**src/rtl/logic_pll_reset_sequencer.sv**
```systemverilog
// Releases a bank of active-low resets one by one, STEP_DELAY_NS apart,
// once the PLL lock has been stable for LOCK_STABLE_NS; any lock loss or request restarts.
module logic_pll_reset_sequencer #(
  parameter int unsigned CLOCK_FREQUENCY_HZ = 100_000_000,
  parameter int unsigned OUTPUTS            = 4,
  parameter int unsigned LOCK_STABLE_NS     = 10_000,
  parameter int unsigned STEP_DELAY_NS      = 1_000
) (
  input  logic               aclk,
  input  logic               areset_n,
  input  logic               locked,
  input  logic               request,
  output logic [OUTPUTS-1:0] reset_n,
  output logic               ready
);

  localparam longint unsigned NS_PER_S   = 64'd1_000_000_000;
  localparam longint unsigned STABLE_RAW =
    (64'(LOCK_STABLE_NS) * 64'(CLOCK_FREQUENCY_HZ) + NS_PER_S - 64'd1) / NS_PER_S;
  localparam longint unsigned STEP_RAW   =
    (64'(STEP_DELAY_NS) * 64'(CLOCK_FREQUENCY_HZ) + NS_PER_S - 64'd1) / NS_PER_S;
  localparam int unsigned STABLE_CYCLES = (STABLE_RAW == 64'd0) ? 1 : 32'(STABLE_RAW);
  localparam int unsigned STEP_CYCLES   = (STEP_RAW == 64'd0) ? 1 : 32'(STEP_RAW);
  localparam int unsigned MAX_CYCLES    = (STABLE_CYCLES > STEP_CYCLES) ? STABLE_CYCLES : STEP_CYCLES;
  localparam int unsigned CNT_W         = $clog2(MAX_CYCLES + 1);
  localparam int unsigned IDX_W         = $clog2(OUTPUTS + 1);

  typedef enum logic [1:0] {
    WAIT_LOCK = 2'd0,
    STABLE    = 2'd1,
    RELEASE   = 2'd2,
    READY     = 2'd3
  } state_t;

  state_t             state_q, state_d;
  logic [CNT_W-1:0]   cnt_q, cnt_d;
  logic [IDX_W-1:0]   idx_q, idx_d;
  logic [OUTPUTS-1:0] reset_n_d;
  logic               ready_d;
  logic [1:0]         sync;
  logic               run;
  logic               ok;

  // Deassertion of areset_n is synchronized; assertion stays asynchronous.
  always_ff @(posedge aclk or negedge areset_n) begin
    if (!areset_n) sync <= 2'b00;
    else           sync <= {sync[0], 1'b1};
  end

  assign run = sync[1];
  assign ok  = locked & ~request;

  always_ff @(posedge aclk or negedge areset_n) begin
    if (!areset_n) begin
      state_q <= WAIT_LOCK;
      cnt_q   <= '0;
      idx_q   <= '0;
      reset_n <= '0;
      ready   <= 1'b0;
    end else if (run) begin
      state_q <= state_d;
      cnt_q   <= cnt_d;
      idx_q   <= idx_d;
      reset_n <= reset_n_d;
      ready   <= ready_d;
    end
  end

  always_comb begin
    state_d   = state_q;
    cnt_d     = cnt_q;
    idx_d     = idx_q;
    reset_n_d = reset_n;
    ready_d   = ready;

    case (state_q)
      WAIT_LOCK: begin
        reset_n_d = '0;
        ready_d   = 1'b0;
        cnt_d     = '0;
        idx_d     = '0;
        if (ok) begin
          if (STABLE_CYCLES == 1) begin
            state_d = RELEASE;
          end else begin
            state_d = STABLE;
            cnt_d   = CNT_W'(1);
          end
        end
      end
      STABLE: begin
        if (cnt_q == CNT_W'(STABLE_CYCLES - 1)) begin
          state_d = RELEASE;
          cnt_d   = '0;
          idx_d   = '0;
        end else begin
          cnt_d = cnt_q + CNT_W'(1);
        end
      end
      RELEASE: begin
        if (cnt_q == CNT_W'(STEP_CYCLES - 1)) begin
          // Shift in one more released bit, lowest index first.
          reset_n_d = OUTPUTS'({reset_n, 1'b1});
          cnt_d     = '0;
          idx_d     = idx_q + IDX_W'(1);
          if (idx_q == IDX_W'(OUTPUTS - 1)) state_d = READY;
        end else begin
          cnt_d = cnt_q + CNT_W'(1);
        end
      end
      READY: begin
        reset_n_d = '1;
        ready_d   = 1'b1;
      end
      default: state_d = WAIT_LOCK;
    endcase

    // Lock loss or a re-run request drops every reset at once.
    if (state_q != WAIT_LOCK && !ok) begin
      state_d   = WAIT_LOCK;
      cnt_d     = '0;
      idx_d     = '0;
      reset_n_d = '0;
      ready_d   = 1'b0;
    end
  end

endmodule

```
**config.mk**
```make
export PLATFORM = asap7
export DESIGN_NAME = logic_pll_reset_sequencer
export DESIGN_NICKNAME = d
export VERILOG_FILES = /design/src/rtl/logic_pll_reset_sequencer.sv
export SDC_FILE = /design/constraint.sdc
export NUM_CORES = 1
export LEC_CHECK = 0
export BUFFER_PORTS_ARGS = -buffer_cell BUFx2_ASAP7_75t_R
export CAP_MARGIN = 20
export CELL_PAD_IN_SITES_DETAIL_PLACEMENT = 2
export CELL_PAD_IN_SITES_GLOBAL_PLACEMENT = 2
export CORE_MARGIN = 2
export CORE_UTILIZATION = 23
export CORNER = TC
export DETAILED_ROUTE_END_ITERATION = 16
export PLACE_DENSITY = 0.54
export SETUP_SLACK_MARGIN = 15.0
export SLEW_MARGIN = 20
export SYNTH_ARGS = -nofsm -noshare
export SYNTH_HDL_FRONTEND = slang
export SYNTH_SLANG_ARGS = --single-unit
```
**constraint.sdc**
```tcl
# times in ps, capacitances in fF
create_clock -name aclk -period 454 [get_ports aclk]
set_input_delay 45.4 -clock aclk [delete_from_list [all_inputs] [get_ports aclk]]
set_output_delay 45.4 -clock aclk [all_outputs]
set_load 1 [all_outputs]
```
== Word level (Yosys, flattened, before mapping) ==
Cells that the tools add are included.

* Flip-flop bits (word level): 22
* Output and inout bits: 5
* Logic and storage cells: 52
* Input bits: 4

* Muxes and demuxes: 20
* Equality and inequality tests: 10
* Bitwise logic cells: 2
* Reduce and logical (&&, ||, !) cells: 12
* $add $sub $neg: 2

{| class="wikitable"
|+ Operator list
! operator !! number
|-
| 10-bit two-way mux || 3
|-
| 10-bit one-hot mux with 3 select lines || 1
|-
| 3-bit inequality test (second input constant) || 4
|-
| 4-bit one-hot mux with 3 select lines || 1
|-
| 10-bit by 1-bit adder with 10-bit output (second input constant) || 1
|-
| 10-bit == test (second input constant) || 1
|-
| 10-bit by 7-bit == test with 1-bit output (second input constant) || 1
|-
| 2-bit two-way mux || 5
|-
| 3-bit two-way mux || 3
|-
| 3-bit one-hot mux with 3 select lines || 1
|-
| 4-bit two-way mux || 2
|-
| 4-bit nonzero test || 2
|-
| 2-bit one-hot mux with 3 select lines || 1
|-
| 6-bit AND reduction || 1
|-
| 2-bit == test (second input constant) || 2
|-
| 2-bit AND reduction || 2
|-
| 4-bit AND reduction || 1
|-
| 3-bit by 1-bit adder with 3-bit output (second input constant) || 1
|-
| 3-bit by 2-bit == test with 1-bit output (second input constant) || 1
|-
| 3-bit AND reduction || 1
|-
| 3-bit nonzero test || 1
|-
| 2-bit by 1-bit == test with 1-bit output (second input constant) || 1
|-
| 2-bit zero test || 1
|-
| 1-bit two-way mux || 2
|-
| 6 further kinds || 6
|}

== Depth between registers and ports, before layout ==
Gate-level depths: netlist of run 1.

* Word-level depth: 6
* Gate-level depth with buffers: 8
* Gate-level depth less buffers: 5

== Worst setup path after synthesis of run 1 ==
No wires, ideal clock.

* Path type: register -> register
* Start point: reg cnt_q[0]
* End point: reg cnt_q[3]
* Clock period less this slack: 292.6 ps
* Setup time: 8.5 ps
* Data required time: 445.5 ps
* Stages on the path, launching flop included: 8
* Buffers on the path: 2
* Arrival time: 284.1 ps
* Slack: 161.4 ps
* Cell sequence: DFFASRHQNx1 > OR3x1 > OR5x1 > AO21x1 > BUFx6f > OR2x2 > BUFx6f > OA211x2

* Word-level cells in the longest chain between the ends: 4
* Elaborated cells between the ends (all ways): 7
* Classes of those cells: add/sub (1); eq/ne (2); mux (4)

{| class="wikitable"
|+ Ends and longest elaborated chain
! item !! RTL line !! RTL
|-
| start, declared || 36 || <nowiki>logic [CNT_W-1:0] cnt_q, cnt_d;</nowiki>
|-
| start signal, assigned || 62 || <nowiki>cnt_q <= cnt_d;</nowiki>
|-
| 10-bit by 1-bit adder with 10-bit output (tied with other cells) || 97, 108 ||
|-
| 10-bit two-way mux, on equally long branches || 101, 92 ||
|-
| 10-bit one-hot mux with 3 select lines * || 76 || <nowiki>case (state_q)</nowiki>
|-
| 10-bit two-way mux * || 119 || <nowiki>if (state_q != WAIT_LOCK && !ok) begin</nowiki>
|}

Mark *: on every way between the ends. The rest lies on a longest branch, timed or not.
A chain may end at the register's enable or synchronous reset.

== Final worst setup path of run 1 ==
* Start point: reg state_q[0]
* End point: reg cnt_q[7]

* Word-level cells in the longest chain between the ends: 4
* Elaborated cells between the ends (all ways): 9
* Classes of those cells: eq/ne (2); mux (2); reduce/logical (5)

{| class="wikitable"
|+ Ends and longest elaborated chain
! item !! RTL line !! RTL
|-
| start, declared || 35 || <nowiki>state_t state_q, state_d;</nowiki>
|-
| start signal, assigned || 61 || <nowiki>state_q <= state_d;</nowiki>
|-
| 2-bit nonzero test || 119 ||
|-
| 1-bit logical AND || 119 ||
|-
| 4-bit nonzero test (no line) || - ||
|-
| 2-bit AND reduction (no line) || - ||
|}

Several ways; a longest one is shown, not always the timed one.

==> insert_results.sql, run 1 <==
INSERT INTO impl_metrics (metric_group, metric, value, unit) VALUES
('clocking', 'htreeDepth', '1', ''),
('synth', 'mean_area_per_synthesized_cell', '0.151', 'µm²'),
('synth', 'post_synthesis_cell_area', '17.9', 'µm²'),
('clocking', 'clock-sinks', '22', ''),
('drt', 'viasPerCell', '5.51', ''),
('power_and_ir_drop', 'p_leak', '13.1', 'nW'),
('layout', 'inserted_diodes', '0', ''),
('clocking', 'cts_buffer_depth', '2', ''),
('sta', 'maxSlewViolCount', '0', ''),
('synth', 'sequential_to_total_area_share_from_yosys_stat', '0.465', ''),
('clocking', 'postCtsSetupRepairBufs', '0', ''),
('placed_design', 'post-place-cells', '209', ''),
('clocking', 'cts.hold.buffers_added', '0', ''),
('synth', 'top_cell_type_by_total_area_after_synthesis', 'DFFASRHQNx1', ''),
('layout', 'layout_common_cells', '23 x TIEHIx1, 22 x DFFASRHQNx1, 16 x INVx1', ''),
('drt', 'remaining_drc_errors', '0', ''),
('sta', 'timing.final.crit_period', '329', 'ps'),
('clocking', 'cts-buffers-inserted', '3', ''),
('clocking', 'clock_tree.root_cell', 'BUFx2', ''),
('sta', 'setup_tns', '0', 'ps'),
('layout', 'final_common_cell', 'TIEHIx1', ''),
('critical_path', 'critPathLaunchType', 'register', ''),
('layout', 'area_growth_syn_to_layout', '17.7', '%'),
('die', 'die_area', '165', 'µm²'),
('clocking', 'cts.clk_slew.worst_paths', '41', 'ps'),
('sta', 'timing.fmax', '3040', 'MHz'),
('sta', 'final_hold_viol_count', '0', ''),
('critical_path', 'reg2reg_from', 'state_q[0]$_DFFE_PN0P_', ''),
('power_and_ir_drop', 'power_density', '5540', 'nW/µm²'),
('die', 'pin_count', '9', ''),
('grt', 'track_usage', '0.0277', ''),
('synth', 'yosys.cell_types.count', '31', ''),
('drt', 'route.m3.wl', '189', 'µm'),
('die', 'die_boundary_height', '12.8', 'µm'),
('critical_path', 'endpoint_kind', 'register', ''),
('drt', 'antenna_left', '0', ''),
('critical_path', 'critPathRequiredTime', '488', 'ps'),
('critical_path', 'worst_setup_path_startpoint', 'state_q[0]$_DFFE_PN0P_', ''),
('hold_path', 'hp_class', 'in2async', ''),
('synth', 'flop_and_latch_count_out_of_synthesis', '22', ''),
('sta', 'slew_headroom', '0.678', ''),
('drt', 'drtPass1Iterations', '2', ''),
('sta', 'report.final.setup_viol', '0', ''),
('clocking', 'clk-insertion-delay-late', '50', 'ps'),
('drt', 'wl_per_cell', '1.74', 'µm'),
('drt', 'm4WireLength', '13', 'µm'),
('placed_design', 'portBuffers', '8', ''),
('synth', 'yosys-top-cells-area', 'DFFASRHQNx1 46%, OAI21x1 5.2%, INVx1 3.9%', ''),
('clocking', 'resized_gates_after_cts', '0', ''),
('critical_path', 'crit_fanout', '10', ''),
('synth', 'yosysTopAreaCellShare', '0.465', ''),
('placed_design', 'post-dp-hpwl', '280', 'µm'),
('sta', 'unrepaired_setup_endpoints_after_global_routing', 'false', ''),
('grt', 'grt-ovfl-total', '0', ''),
('die', 'initial_core_util', '0.237', ''),
('run', 'drv_cap', '0', ''),
('sta', 'worstMarginPinSlew', '103', 'ps'),
('critical_path', 'timing.critical_path.arrival', '363', 'ps'),
('critical_path', 'critical_path_class', 'reg2reg', ''),
('layout', 'instances_no_fill', '213', ''),
('grt', 'grt_pass1_vias', '1152', ''),
('layout', 'num-nets-final', '154', ''),
('clocking', 'tritoncts', 'built', ''),
('drt', 'routed-via-count', '1173', ''),
('sta', 'finalCritPeriodShare', '0.725', ''),
('die', 'floorplan.die.width', '12.8', 'µm'),
('die', 'core_area', '75.6', 'µm²'),
('synth', 'netlist_instances', '119', ''),
('layout', 'layout-drive-gt1-share', '0.235', ''),
('synth', 'yosysWarningCount', '1', ''),
('grt', 'grt_start_max_net_pins', '23', ''),
('run_status', 'outcome', 'finished, final reports clean', ''),
('die', 'rows', '32', ''),
('sta', 'fin_worst_skew', '4.60', 'ps'),
('layout', 'fin_util', '0.280', ''),
('grt', 'grt_pass1_wl', '592', 'µm'),
('power_and_ir_drop', 'ir_drop', '1210', 'µV'),
('placed_design', 'place.gp.congestion', '0.533', ''),
('drt', 'drt_wl_total', '371', 'µm'),
('drt', 'detail_route.wirelength.m2', '162', 'µm'),
('drt', 'drt-initial-drc-count', '25', '');
-- flip-flops by register name, indices dropped and copies added (netlist names) --
signal   cells
cnt_q       10
state_q      2
sync         2
reset_n      4
ready        1
idx_q        3
-- cell type report --
class | instances | area [µm²]
clock buffers | 3 | 0.219
clock inverters | 1 | 0.0729
fillers | 393 | 54.5
inverters | 16 | 0.700
multi-input cells | 76 | 8.34
flip-flops and latches | 22 | 8.34
well taps | 64 | 1.87
tie cells | 23 | 1.01
repair buffers | 8 | 0.583
-- kinds of logic after synthesis --
kind of cell | count (synthesis) | share of synthesized area
flops | 22 | 0.465
xor+xnor | 5 | 0.0447
simple gates | 43 | 0.232
compound gates | 28 | 0.188
buf+inv | 20 | 0.0682
other cells | 1 | 0.00244
-- routing by layer --
| metal | GRT usage | part of all wire |
|---|---|---|
| M7 | 0 | 0 |
| M4 | 0.00870 | 0.035 |
| M3 | 0.0584 | 0.51 |
| M2 | 0.0596 | 0.44 |
| M5 | 0.00693 | 0.013 |
| M6 | 0 | 0 |
-- worst paths after layout --
kind                       slack, ps  cells after the start              endpoint
min in group aclk                 22                      2     ready$_DFFE_PN0P_
setup / recovery                 125                      5  cnt_q[7]$_DFFE_PN0P_
hold / removal                     2                      1  idx_q[2]$_DFFE_PN0P_
max in group asynchronous        425                      1  cnt_q[8]$_DFFE_PN0P_
hold reg to reg                   45                      1     sync[1]$_DFF_PN0_
setup reg to reg                 125                      5  cnt_q[7]$_DFFE_PN0P_
-- power breakdown --
part	switching (W)	internal [W]
combinational	0.0000201	0.0000172
sequential	0.0000110	0.0000419
clock	0.0000191	0.00000782
total	0.0000502	0.0000670
-- metrics by stage --
stage | cell area [µm²] | worst slack [ps] | hold slack [ps] | power (W)
detailed placement | 20.8 | 129 | 48.2 | 0.0000919
floorplan | 18.9 | 161 | 24.2 | 0.0000909
global route | 21.1 | 111 | 1.72 | 0.000124
CTS | 21.1 | 124 | 2.18 | 0.000119
finish | 21.1 | 125 | 1.90 | 0.000117
global placement | 20.8 | 134 | 47.1 | 0.0000913
-- worst max-delay path, stage by stage (launching register included) --
cell and delay (ps):
DFFASRHQNx1 102, INVx1 39, AND4x2 47, AO21x1 46, OR2x2 46, AND3x1 31
-- Yosys cell counts --
library cell,number
OA211x2,1
AOI22x1,1
AO31x2,1
OR3x1,5
AO32x1,2
OR4x1,4
OAI22x1,4
BUFx3,1
OR4x2,2
TIEHIx1,1
AND4x2,1
OR2x2,1
OR2x4,1
AND4x1,1
AND5x1,1
NOR2x2,1
AO21x1,4
AND2x2,7
OAI21x1,8
NAND2x1,3
OA21x2,3
NOR3x1,1
BUFx6f,3
AOI21x1,4
OR5x1,2
INVx1,16
DFFASRHQNx1,22
AND3x1,5
XOR2x2,4
NOR2x1,8
XNOR2x2,1
Power figures use the tool's default switching activity.
==> run 2, diff against run 1 <==
Settings changed: PLACE_DENSITY 0.54 to 0.55.
Clock period 454 ps to 260 ps, I/O delays scaled along.
==> insert_results.sql, run 2 (synthesis results as in run 1) <==
INSERT INTO impl_metrics (metric_group, metric, value, unit) VALUES
('run_status', 'outcome', 'finished with violations', ''),
('run_status', 'failed_checks', 'setup timing', ''),
('placed_design', 'post-dp-hpwl', '315', 'µm'),
('sta', 'worst_slack', '-7.43', 'ps'),
('layout', 'layout_common_cells', '37 x BUFx3, 23 x TIEHIx1, 22 x DFFASRHQNx1', ''),
('sta', 'report.final.setup_viol', '13', ''),
('sta', 'finalCritPeriodShare', '1.03', ''),
('critical_path', 'worst_r2r_path_depth', '6', ''),
('clocking', 'clock_tree.root_cell', 'BUFx2', ''),
('sta', 'worstMarginPinSlew', '58.9', 'ps'),
('hold_path', 'hp_class', 'in2async', ''),
('critical_path', 'timing.critical_path.arrival', '304', 'ps'),
('layout', 'area_growth_syn_to_layout', '44.8', '%'),
('layout', 'fin_util', '0.344', ''),
('layout', 'biggestRegsByFlops', 'cnt_q x10, reset_n x4, idx_q x3', ''),
('layout', 'final_common_cell', 'BUFx3', ''),
('placed_design', 'detailedPlace.worstSlack', '-24.4', 'ps'),
('critical_path', 'endpoint_kind', 'register', ''),
('clocking', 'htreeDepth', '1', ''),
('run', 'drv_cap', '0', ''),
('clocking', 'cts-buffers-inserted', '3', ''),
('critical_path', 'critical_path_class', 'reg2reg', ''),
('drt', 'antenna_left', '0', ''),
('critical_path', 'timing.critical_path.slowest_stage_cell', 'DFFASRHQNx1', ''),
('sta', 'final_hold_viol_count', '0', ''),
('clocking', 'clk-insertion-delay-late', '50', 'ps'),
('drt', 'wl_per_cell', '1.65', 'µm'),
('placed_design', 'place.gp.congestion', '0.538', ''),
('layout', 'largest_reg_flops', '10', ''),
('grt', 'grt_pass1_vias', '1446', ''),
('die', 'rows', '32', ''),
('power_and_ir_drop', 'clockPowerShare', '0.223', ''),
('die', 'die_boundary_height', '12.8', 'µm'),
('critical_path', 'r2r_slack', '-7', 'ps'),
('power_and_ir_drop', 'power_report.internal_total', '0.000163', 'W'),
('power_and_ir_drop', 'fin_total_pwr', '0.000262', 'W'),
('drt', 'drtPass1Iterations', '2', ''),
('power_and_ir_drop', 'ir_drop', '2630', 'µV'),
('die', 'initial_core_util', '0.237', ''),
('critical_path', 'worst_setup_path_startpoint', 'state_q[0]$_DFFE_PN0P_', ''),
('sta', 'timing.fmax', '3740', 'MHz'),
('layout', 'layout-drive-gt1-share', '0.446', ''),
('critical_path', 'cp_num_buf_inv', '1', ''),
('drt', 'viasPerCell', '5.30', ''),
('critical_path', 'r2r_end', 'cnt_q[6]$_DFFE_PN0P_', ''),
('sta', 'unrepaired_setup_endpoints_after_global_routing', 'true', ''),
('sta', 'timing.final.crit_period', '267', 'ps'),
('critical_path', 'crit_path_max_incr_delay', '80', 'ps'),
('die', 'core_area', '75.6', 'µm²'),
('clocking', 'cts.clk_slew.worst_paths', '42', 'ps'),
('sta', 'maxSlewViolCount', '0', ''),
('placed_design', 'dpl-instance-area', '24.0', 'µm²'),
('drt', 'routed-via-count', '1373', ''),
('power_and_ir_drop', 'power_density', '10100', 'nW/µm²'),
('power_and_ir_drop', 'p_comb_frac', '0.467', ''),
('placed_design', 'portBuffers', '8', ''),
('die', 'die_area', '165', 'µm²'),
('critical_path', 'timing.critical_path.to', 'cnt_q[6]$_DFFE_PN0P_', ''),
('layout', 'inserted_diodes', '0', ''),
('critical_path', 'crit_path_cell_trace', 'NOR2x1 > AO31x2 > BUFx6f > OR4x1 > XOR2x2 > AND2x2', ''),
('grt', 'grt_start_max_net_pins', '13', ''),
('clocking', 'cts_buffer_depth', '2', ''),
('sta', 'fin_worst_skew', '5.01', 'ps'),
('power_and_ir_drop', 'sw_frac_of_total', '0.380', ''),
('clocking', 'tritoncts', 'built', ''),
('clocking', 'clock-sinks', '22', ''),
('grt', 'track_usage', '0.0331', ''),
('layout', 'num-nets-final', '200', ''),
('drt', 'drt-initial-drc-count', '59', ''),
('critical_path', 'critical_path.top_delay_family', 'simple AND/OR/NAND/NOR gates', ''),
('die', 'pin_count', '9', ''),
('power_and_ir_drop', 'power_frac_seq', '0.311', ''),
('critical_path', 'critPathLaunchType', 'register', ''),
('sta', 'slew_headroom', '0.816', ''),
('critical_path', 'reg2reg_from', 'state_q[0]$_DFFE_PN0P_', ''),
('die', 'floorplan.die.width', '12.8', 'µm'),
('grt', 'grt_pass1_wl', '703', 'µm'),
('critical_path', 'critPathRequiredTime', '297', 'ps'),
('layout', 'layout.cell_area.non_filler', '26.0', 'µm²'),
('critical_path', 'crit_fanout', '4', ''),
('power_and_ir_drop', 'p_leak', '21.3', 'nW'),
('drt', 'drt_wl_total', '428', 'µm'),
('critical_path', 'path_depth', '6', ''),
('power_and_ir_drop', 'net-switching-power', '0.0000996', 'W'),
('layout', 'reg_with_most_ffs', 'cnt_q', ''),
('grt', 'grt-ovfl-total', '0', ''),
('drt', 'remaining_drc_errors', '0', '');
run 2: changes by cell type in the layout (fill, tap and decap cells not counted), sizes merged:
cell,delta
BUF,+47
INV,-1
run 2: repair_timing:
action                                  CTS  global route
gates cloned                              0             0
endpoints found under the setup margin   18            18
endpoints found under the hold margin    23             0
resized for setup                         5             3
pin swaps                                18             4
setup buffers                             9             2
hold buffers                              4             0
run 2: worst register-to-register path, stage by stage (launching register included):
cell and delay [ps]:
DFFASRHQNx1 80, NOR2x1 25, AO31x2 29, BUFx6f 19, OR4x1 45, XOR2x2 38, AND2x2 19
run 2: layout make-up:
cell class	instances	area (µm²)
multi-input cells	76	8.85
tie cells	23	1.01
well taps	64	1.87
inverters	16	0.714
clock buffers	4	0.394
flip-flops and latches	22	8.34
fillers	447	49.6
repair buffers	54	4.81
run 2: worst min path at each step:
| stage | slack [ps] | start | to |
|---|---|---|---|
| after floorplan | 5 | areset_n | cnt_q[0]$_DFFE_PN0P_ |
| after global placement | 45 | areset_n | reset_n[3]$_DFFE_PN0P_ |
| after detailed placement | 46 | areset_n | reset_n[3]$_DFFE_PN0P_ |
| after CTS | 1 | areset_n | cnt_q[7]$_DFFE_PN0P_ |
| after global routing | 2 | areset_n | reset_n[0]$_DFFE_PN0P_ |
| final | 2 | areset_n | cnt_q[1]$_DFFE_PN0P_ |
run 2: power by group through the flow:
stage	clock network [W]	logic [W]	registers, W
2_1_floorplan	0	0.0000769	0.0000819
3_3_place_gp	0	0.000107	0.0000833
3_5_place_dp	0	0.000110	0.0000837
4_1_cts	0.0000595	0.000119	0.0000816
5_1_grt	0.0000621	0.000128	0.0000824
6_report	0.0000583	0.000122	0.0000815
run 2: layer usage:
| layer | vias up | GRT usage | routed length [µm] |
|---|---|---|---|
| M6 | 0 | 0 | 0 |
| M5 | 0 | 0.00743 | 6 |
| M7 | - | 0 | 0 |
| M4 | 8 | 0.0114 | 14 |
| M1 | 538 | - | - |
| M3 | 19 | 0.0725 | 233 |
| M2 | 808 | 0.0680 | 175 |
run 2: per-stage QoR:
| step | hold WS, ps | std cells | TNS [ps] |
|---|---|---|---|
| floorplan | 4.84 | 141 | -243 |
| global placement | 44.8 | 240 | -222 |
| detailed placement | 45.9 | 240 | -271 |
| CTS | 1.14 | 257 | -79.5 |
| global route | 1.82 | 259 | -201 |
| finish | 1.64 | 259 | -64.8 |
==> run 3, diff against run 2 <==
Settings changed: CAP_MARGIN 20 to 10, MAX_ROUTING_LAYER set to M5, SKIP_LAST_GASP set to 1.
==> insert_results.sql, run 3 (synthesis results as in run 1) <==
INSERT INTO impl_metrics (metric_group, metric, value, unit) VALUES
('drt', 'drt_wl_total', '419', 'µm'),
('die', 'pin_count', '9', ''),
('sta', 'worst_slack', '-5.56', 'ps'),
('sta', 'fin_worst_skew', '4.75', 'ps'),
('die', 'die_area', '165', 'µm²'),
('layout', 'final_common_cell', 'BUFx3', ''),
('drt', 'remaining_drc_errors', '0', ''),
('clocking', 'clock-sinks', '22', ''),
('clocking', 'tritoncts', 'built', ''),
('run_status', 'failed_checks', 'setup timing', ''),
('clocking', 'htreeDepth', '1', ''),
('layout', 'area_growth_syn_to_layout', '43.9', '%'),
('layout', 'inserted_diodes', '0', ''),
('power_and_ir_drop', 'fin_total_pwr', '0.000257', 'W'),
('clocking', 'clock_tree.root_cell', 'BUFx2', ''),
('layout', 'layout-drive-gt1-share', '0.440', ''),
('critical_path', 'timing.critical_path.arrival', '300', 'ps'),
('sta', 'maxSlewViolCount', '0', ''),
('die', 'die_boundary_height', '12.8', 'µm'),
('sta', 'finalCritPeriodShare', '1.02', ''),
('layout', 'layout_common_cells', '34 x BUFx3, 23 x TIEHIx1, 22 x DFFASRHQNx1', ''),
('sta', 'worstMarginPinSlew', '79.4', 'ps'),
('sta', 'final_hold_viol_count', '0', ''),
('clocking', 'cts.clk_slew.worst_paths', '41', 'ps'),
('drt', 'routed-via-count', '1337', ''),
('die', 'floorplan.die.width', '12.8', 'µm'),
('power_and_ir_drop', 'ir_drop', '2390', 'µV'),
('critical_path', 'critPathLaunchType', 'register', ''),
('power_and_ir_drop', 'power_density', '9970', 'nW/µm²'),
('layout', 'largest_reg_flops', '10', ''),
('critical_path', 'timing.critical_path.slowest_stage_cell', 'DFFASRHQNx1', ''),
('critical_path', 'critPathRequiredTime', '295', 'ps'),
('die', 'core_area', '75.6', 'µm²'),
('layout', 'fillCellCount', '433', ''),
('layout', 'num-nets-final', '198', ''),
('drt', 'drt-initial-drc-count', '64', ''),
('critical_path', 'critical_path_class', 'reg2reg', ''),
('drt', 'drtPass1Iterations', '2', ''),
('layout', 'biggestRegsByFlops', 'cnt_q x10, reset_n x4, idx_q x3', ''),
('layout', 'layout.cell_area.non_filler', '25.8', 'µm²'),
('drt', 'antenna_left', '0', ''),
('placed_design', 'post-dp-hpwl', '313', 'µm'),
('sta', 'timing.final.crit_period', '266', 'ps'),
('grt', 'grt_start_max_net_pins', '18', ''),
('sta', 'finalHoldWorstSlack', '10.6', 'ps'),
('run', 'drv_cap', '0', ''),
('grt', 'grt_pass1_wl', '706', 'µm'),
('sta', 'report.final.setup_viol', '12', ''),
('hold_path', 'hp_class', 'in2async', ''),
('placed_design', 'detailedPlace.worstSlack', '-21.4', 'ps'),
('drt', 'viasPerCell', '5.20', ''),
('clocking', 'cts-buffers-inserted', '3', ''),
('sta', 'timing.fmax', '3770', 'MHz'),
('grt', 'grt_pass1_vias', '1443', ''),
('grt', 'grt-ovfl-total', '0', ''),
('placed_design', 'dpl-instance-area', '23.9', 'µm²'),
('die', 'initial_core_util', '0.237', ''),
('clocking', 'clk-insertion-delay-late', '50', 'ps'),
('power_and_ir_drop', 'p_leak', '21.0', 'nW'),
('die', 'rows', '32', ''),
('critical_path', 'crit_fanout', '7', ''),
('drt', 'wl_per_cell', '1.63', 'µm'),
('clocking', 'cts_buffer_depth', '2', ''),
('placed_design', 'place.gp.congestion', '0.586', ''),
('critical_path', 'endpoint_kind', 'register', ''),
('sta', 'unrepaired_setup_endpoints_after_global_routing', 'true', ''),
('critical_path', 'crit_path_cell_trace', 'BUFx3 > OR4x2 > NOR2x2 > OR2x2 > BUFx6f > AND3x1', ''),
('placed_design', 'portBuffers', '8', ''),
('critical_path', 'crit_path_max_incr_delay', '74', 'ps'),
('grt', 'track_usage', '0.0434', ''),
('sta', 'slew_headroom', '0.752', ''),
('layout', 'reg_with_most_ffs', 'cnt_q', ''),
('run_status', 'outcome', 'finished with violations', '');
-- run 3: cell count changes in the layout (fill, tap and decap cells not counted) --
cell,change
BUFx4f,-1
BUFx6f,+1
BUFx3,-3
BUFx2,+1
-- run 3: worst max-delay path, delay by kind of cell (launching register included) --
| kind | cells | cell delay, ps |
|---|---|---|
| buf+inv | 2 | 49 |
| simple gates | 4 | 125 |
| flops | 1 | 74 |
-- run 3: power by group --
part	internal, W	total [W]	switching [W]
logic	0.0000614	0.000119	0.0000572
clock network	0.0000249	0.0000577	0.0000328
registers	0.0000731	0.0000810	0.00000792
-- run 3: what timing repair did --
action | in CTS | in global routing
resized for setup | 6 | 3
setup buffers | 9 | 0
hold buffers | 5 | 0
endpoints found under the setup margin | 18 | 18
endpoints found under the hold margin | 23 | 0
pin swaps | 13 | 8
-- run 3: routing by layer --
metal | vias to the layer above | GRT usage | routed length, µm
M7 | - | - | 0
M6 | 0 | - | 0
M5 | 0 | 0.00743 | 6
M4 | 8 | 0.0114 | 14
M3 | 19 | 0.0742 | 232
M2 | 776 | 0.0669 | 166
M1 | 534 | - | -
-- run 3: worst paths after layout --
| check | depth (start not counted) | start | slack (ps) | end |
|---|---|---|---|---|
| max | 6 | state_q[1]$_DFFE_PN0P_ | -6 | cnt_q[1]$_DFFE_PN0P_ |
| min | 4 | areset_n | 11 | state_q[0]$_DFFE_PN0P_ |
| max reg2reg | 6 | state_q[1]$_DFFE_PN0P_ | -6 | cnt_q[1]$_DFFE_PN0P_ |
| min reg2reg | 1 | sync[0]$_DFF_PN0_ | 45 | sync[1]$_DFF_PN0_ |
| max in group asynchronous | 5 | areset_n | 175 | cnt_q[6]$_DFFE_PN0P_ |
| min in group aclk | 3 | locked | 20 | ready$_DFFE_PN0P_ |
-- run 3: final cells by class --
| type | instances | area [µm²] | area share |
|---|---|---|---|
| inverter | 16 | 0.714 | 0.0277 |
| sequential | 22 | 8.34 | 0.323 |
| timing repair buffer | 52 | 4.65 | 0.180 |
| tap | 64 | 1.87 | 0.0723 |
| clock buffer | 4 | 0.394 | 0.0152 |
| multi-input combinational | 76 | 8.85 | 0.343 |
| tie | 23 | 1.01 | 0.0390 |
-- run 3: stage by stage --
| stage | setup TNS [ps] | util | std cells |
|---|---|---|---|
| after global placement | -218 | 0.316 | 239 |
| after detailed placement | -266 | 0.316 | 239 |
| after global routing | -149 | 0.342 | 257 |
| after CTS | -62.1 | 0.340 | 257 |
| final | -41.8 | 0.342 | 257 |
| after floorplan | -243 | - | 141 |
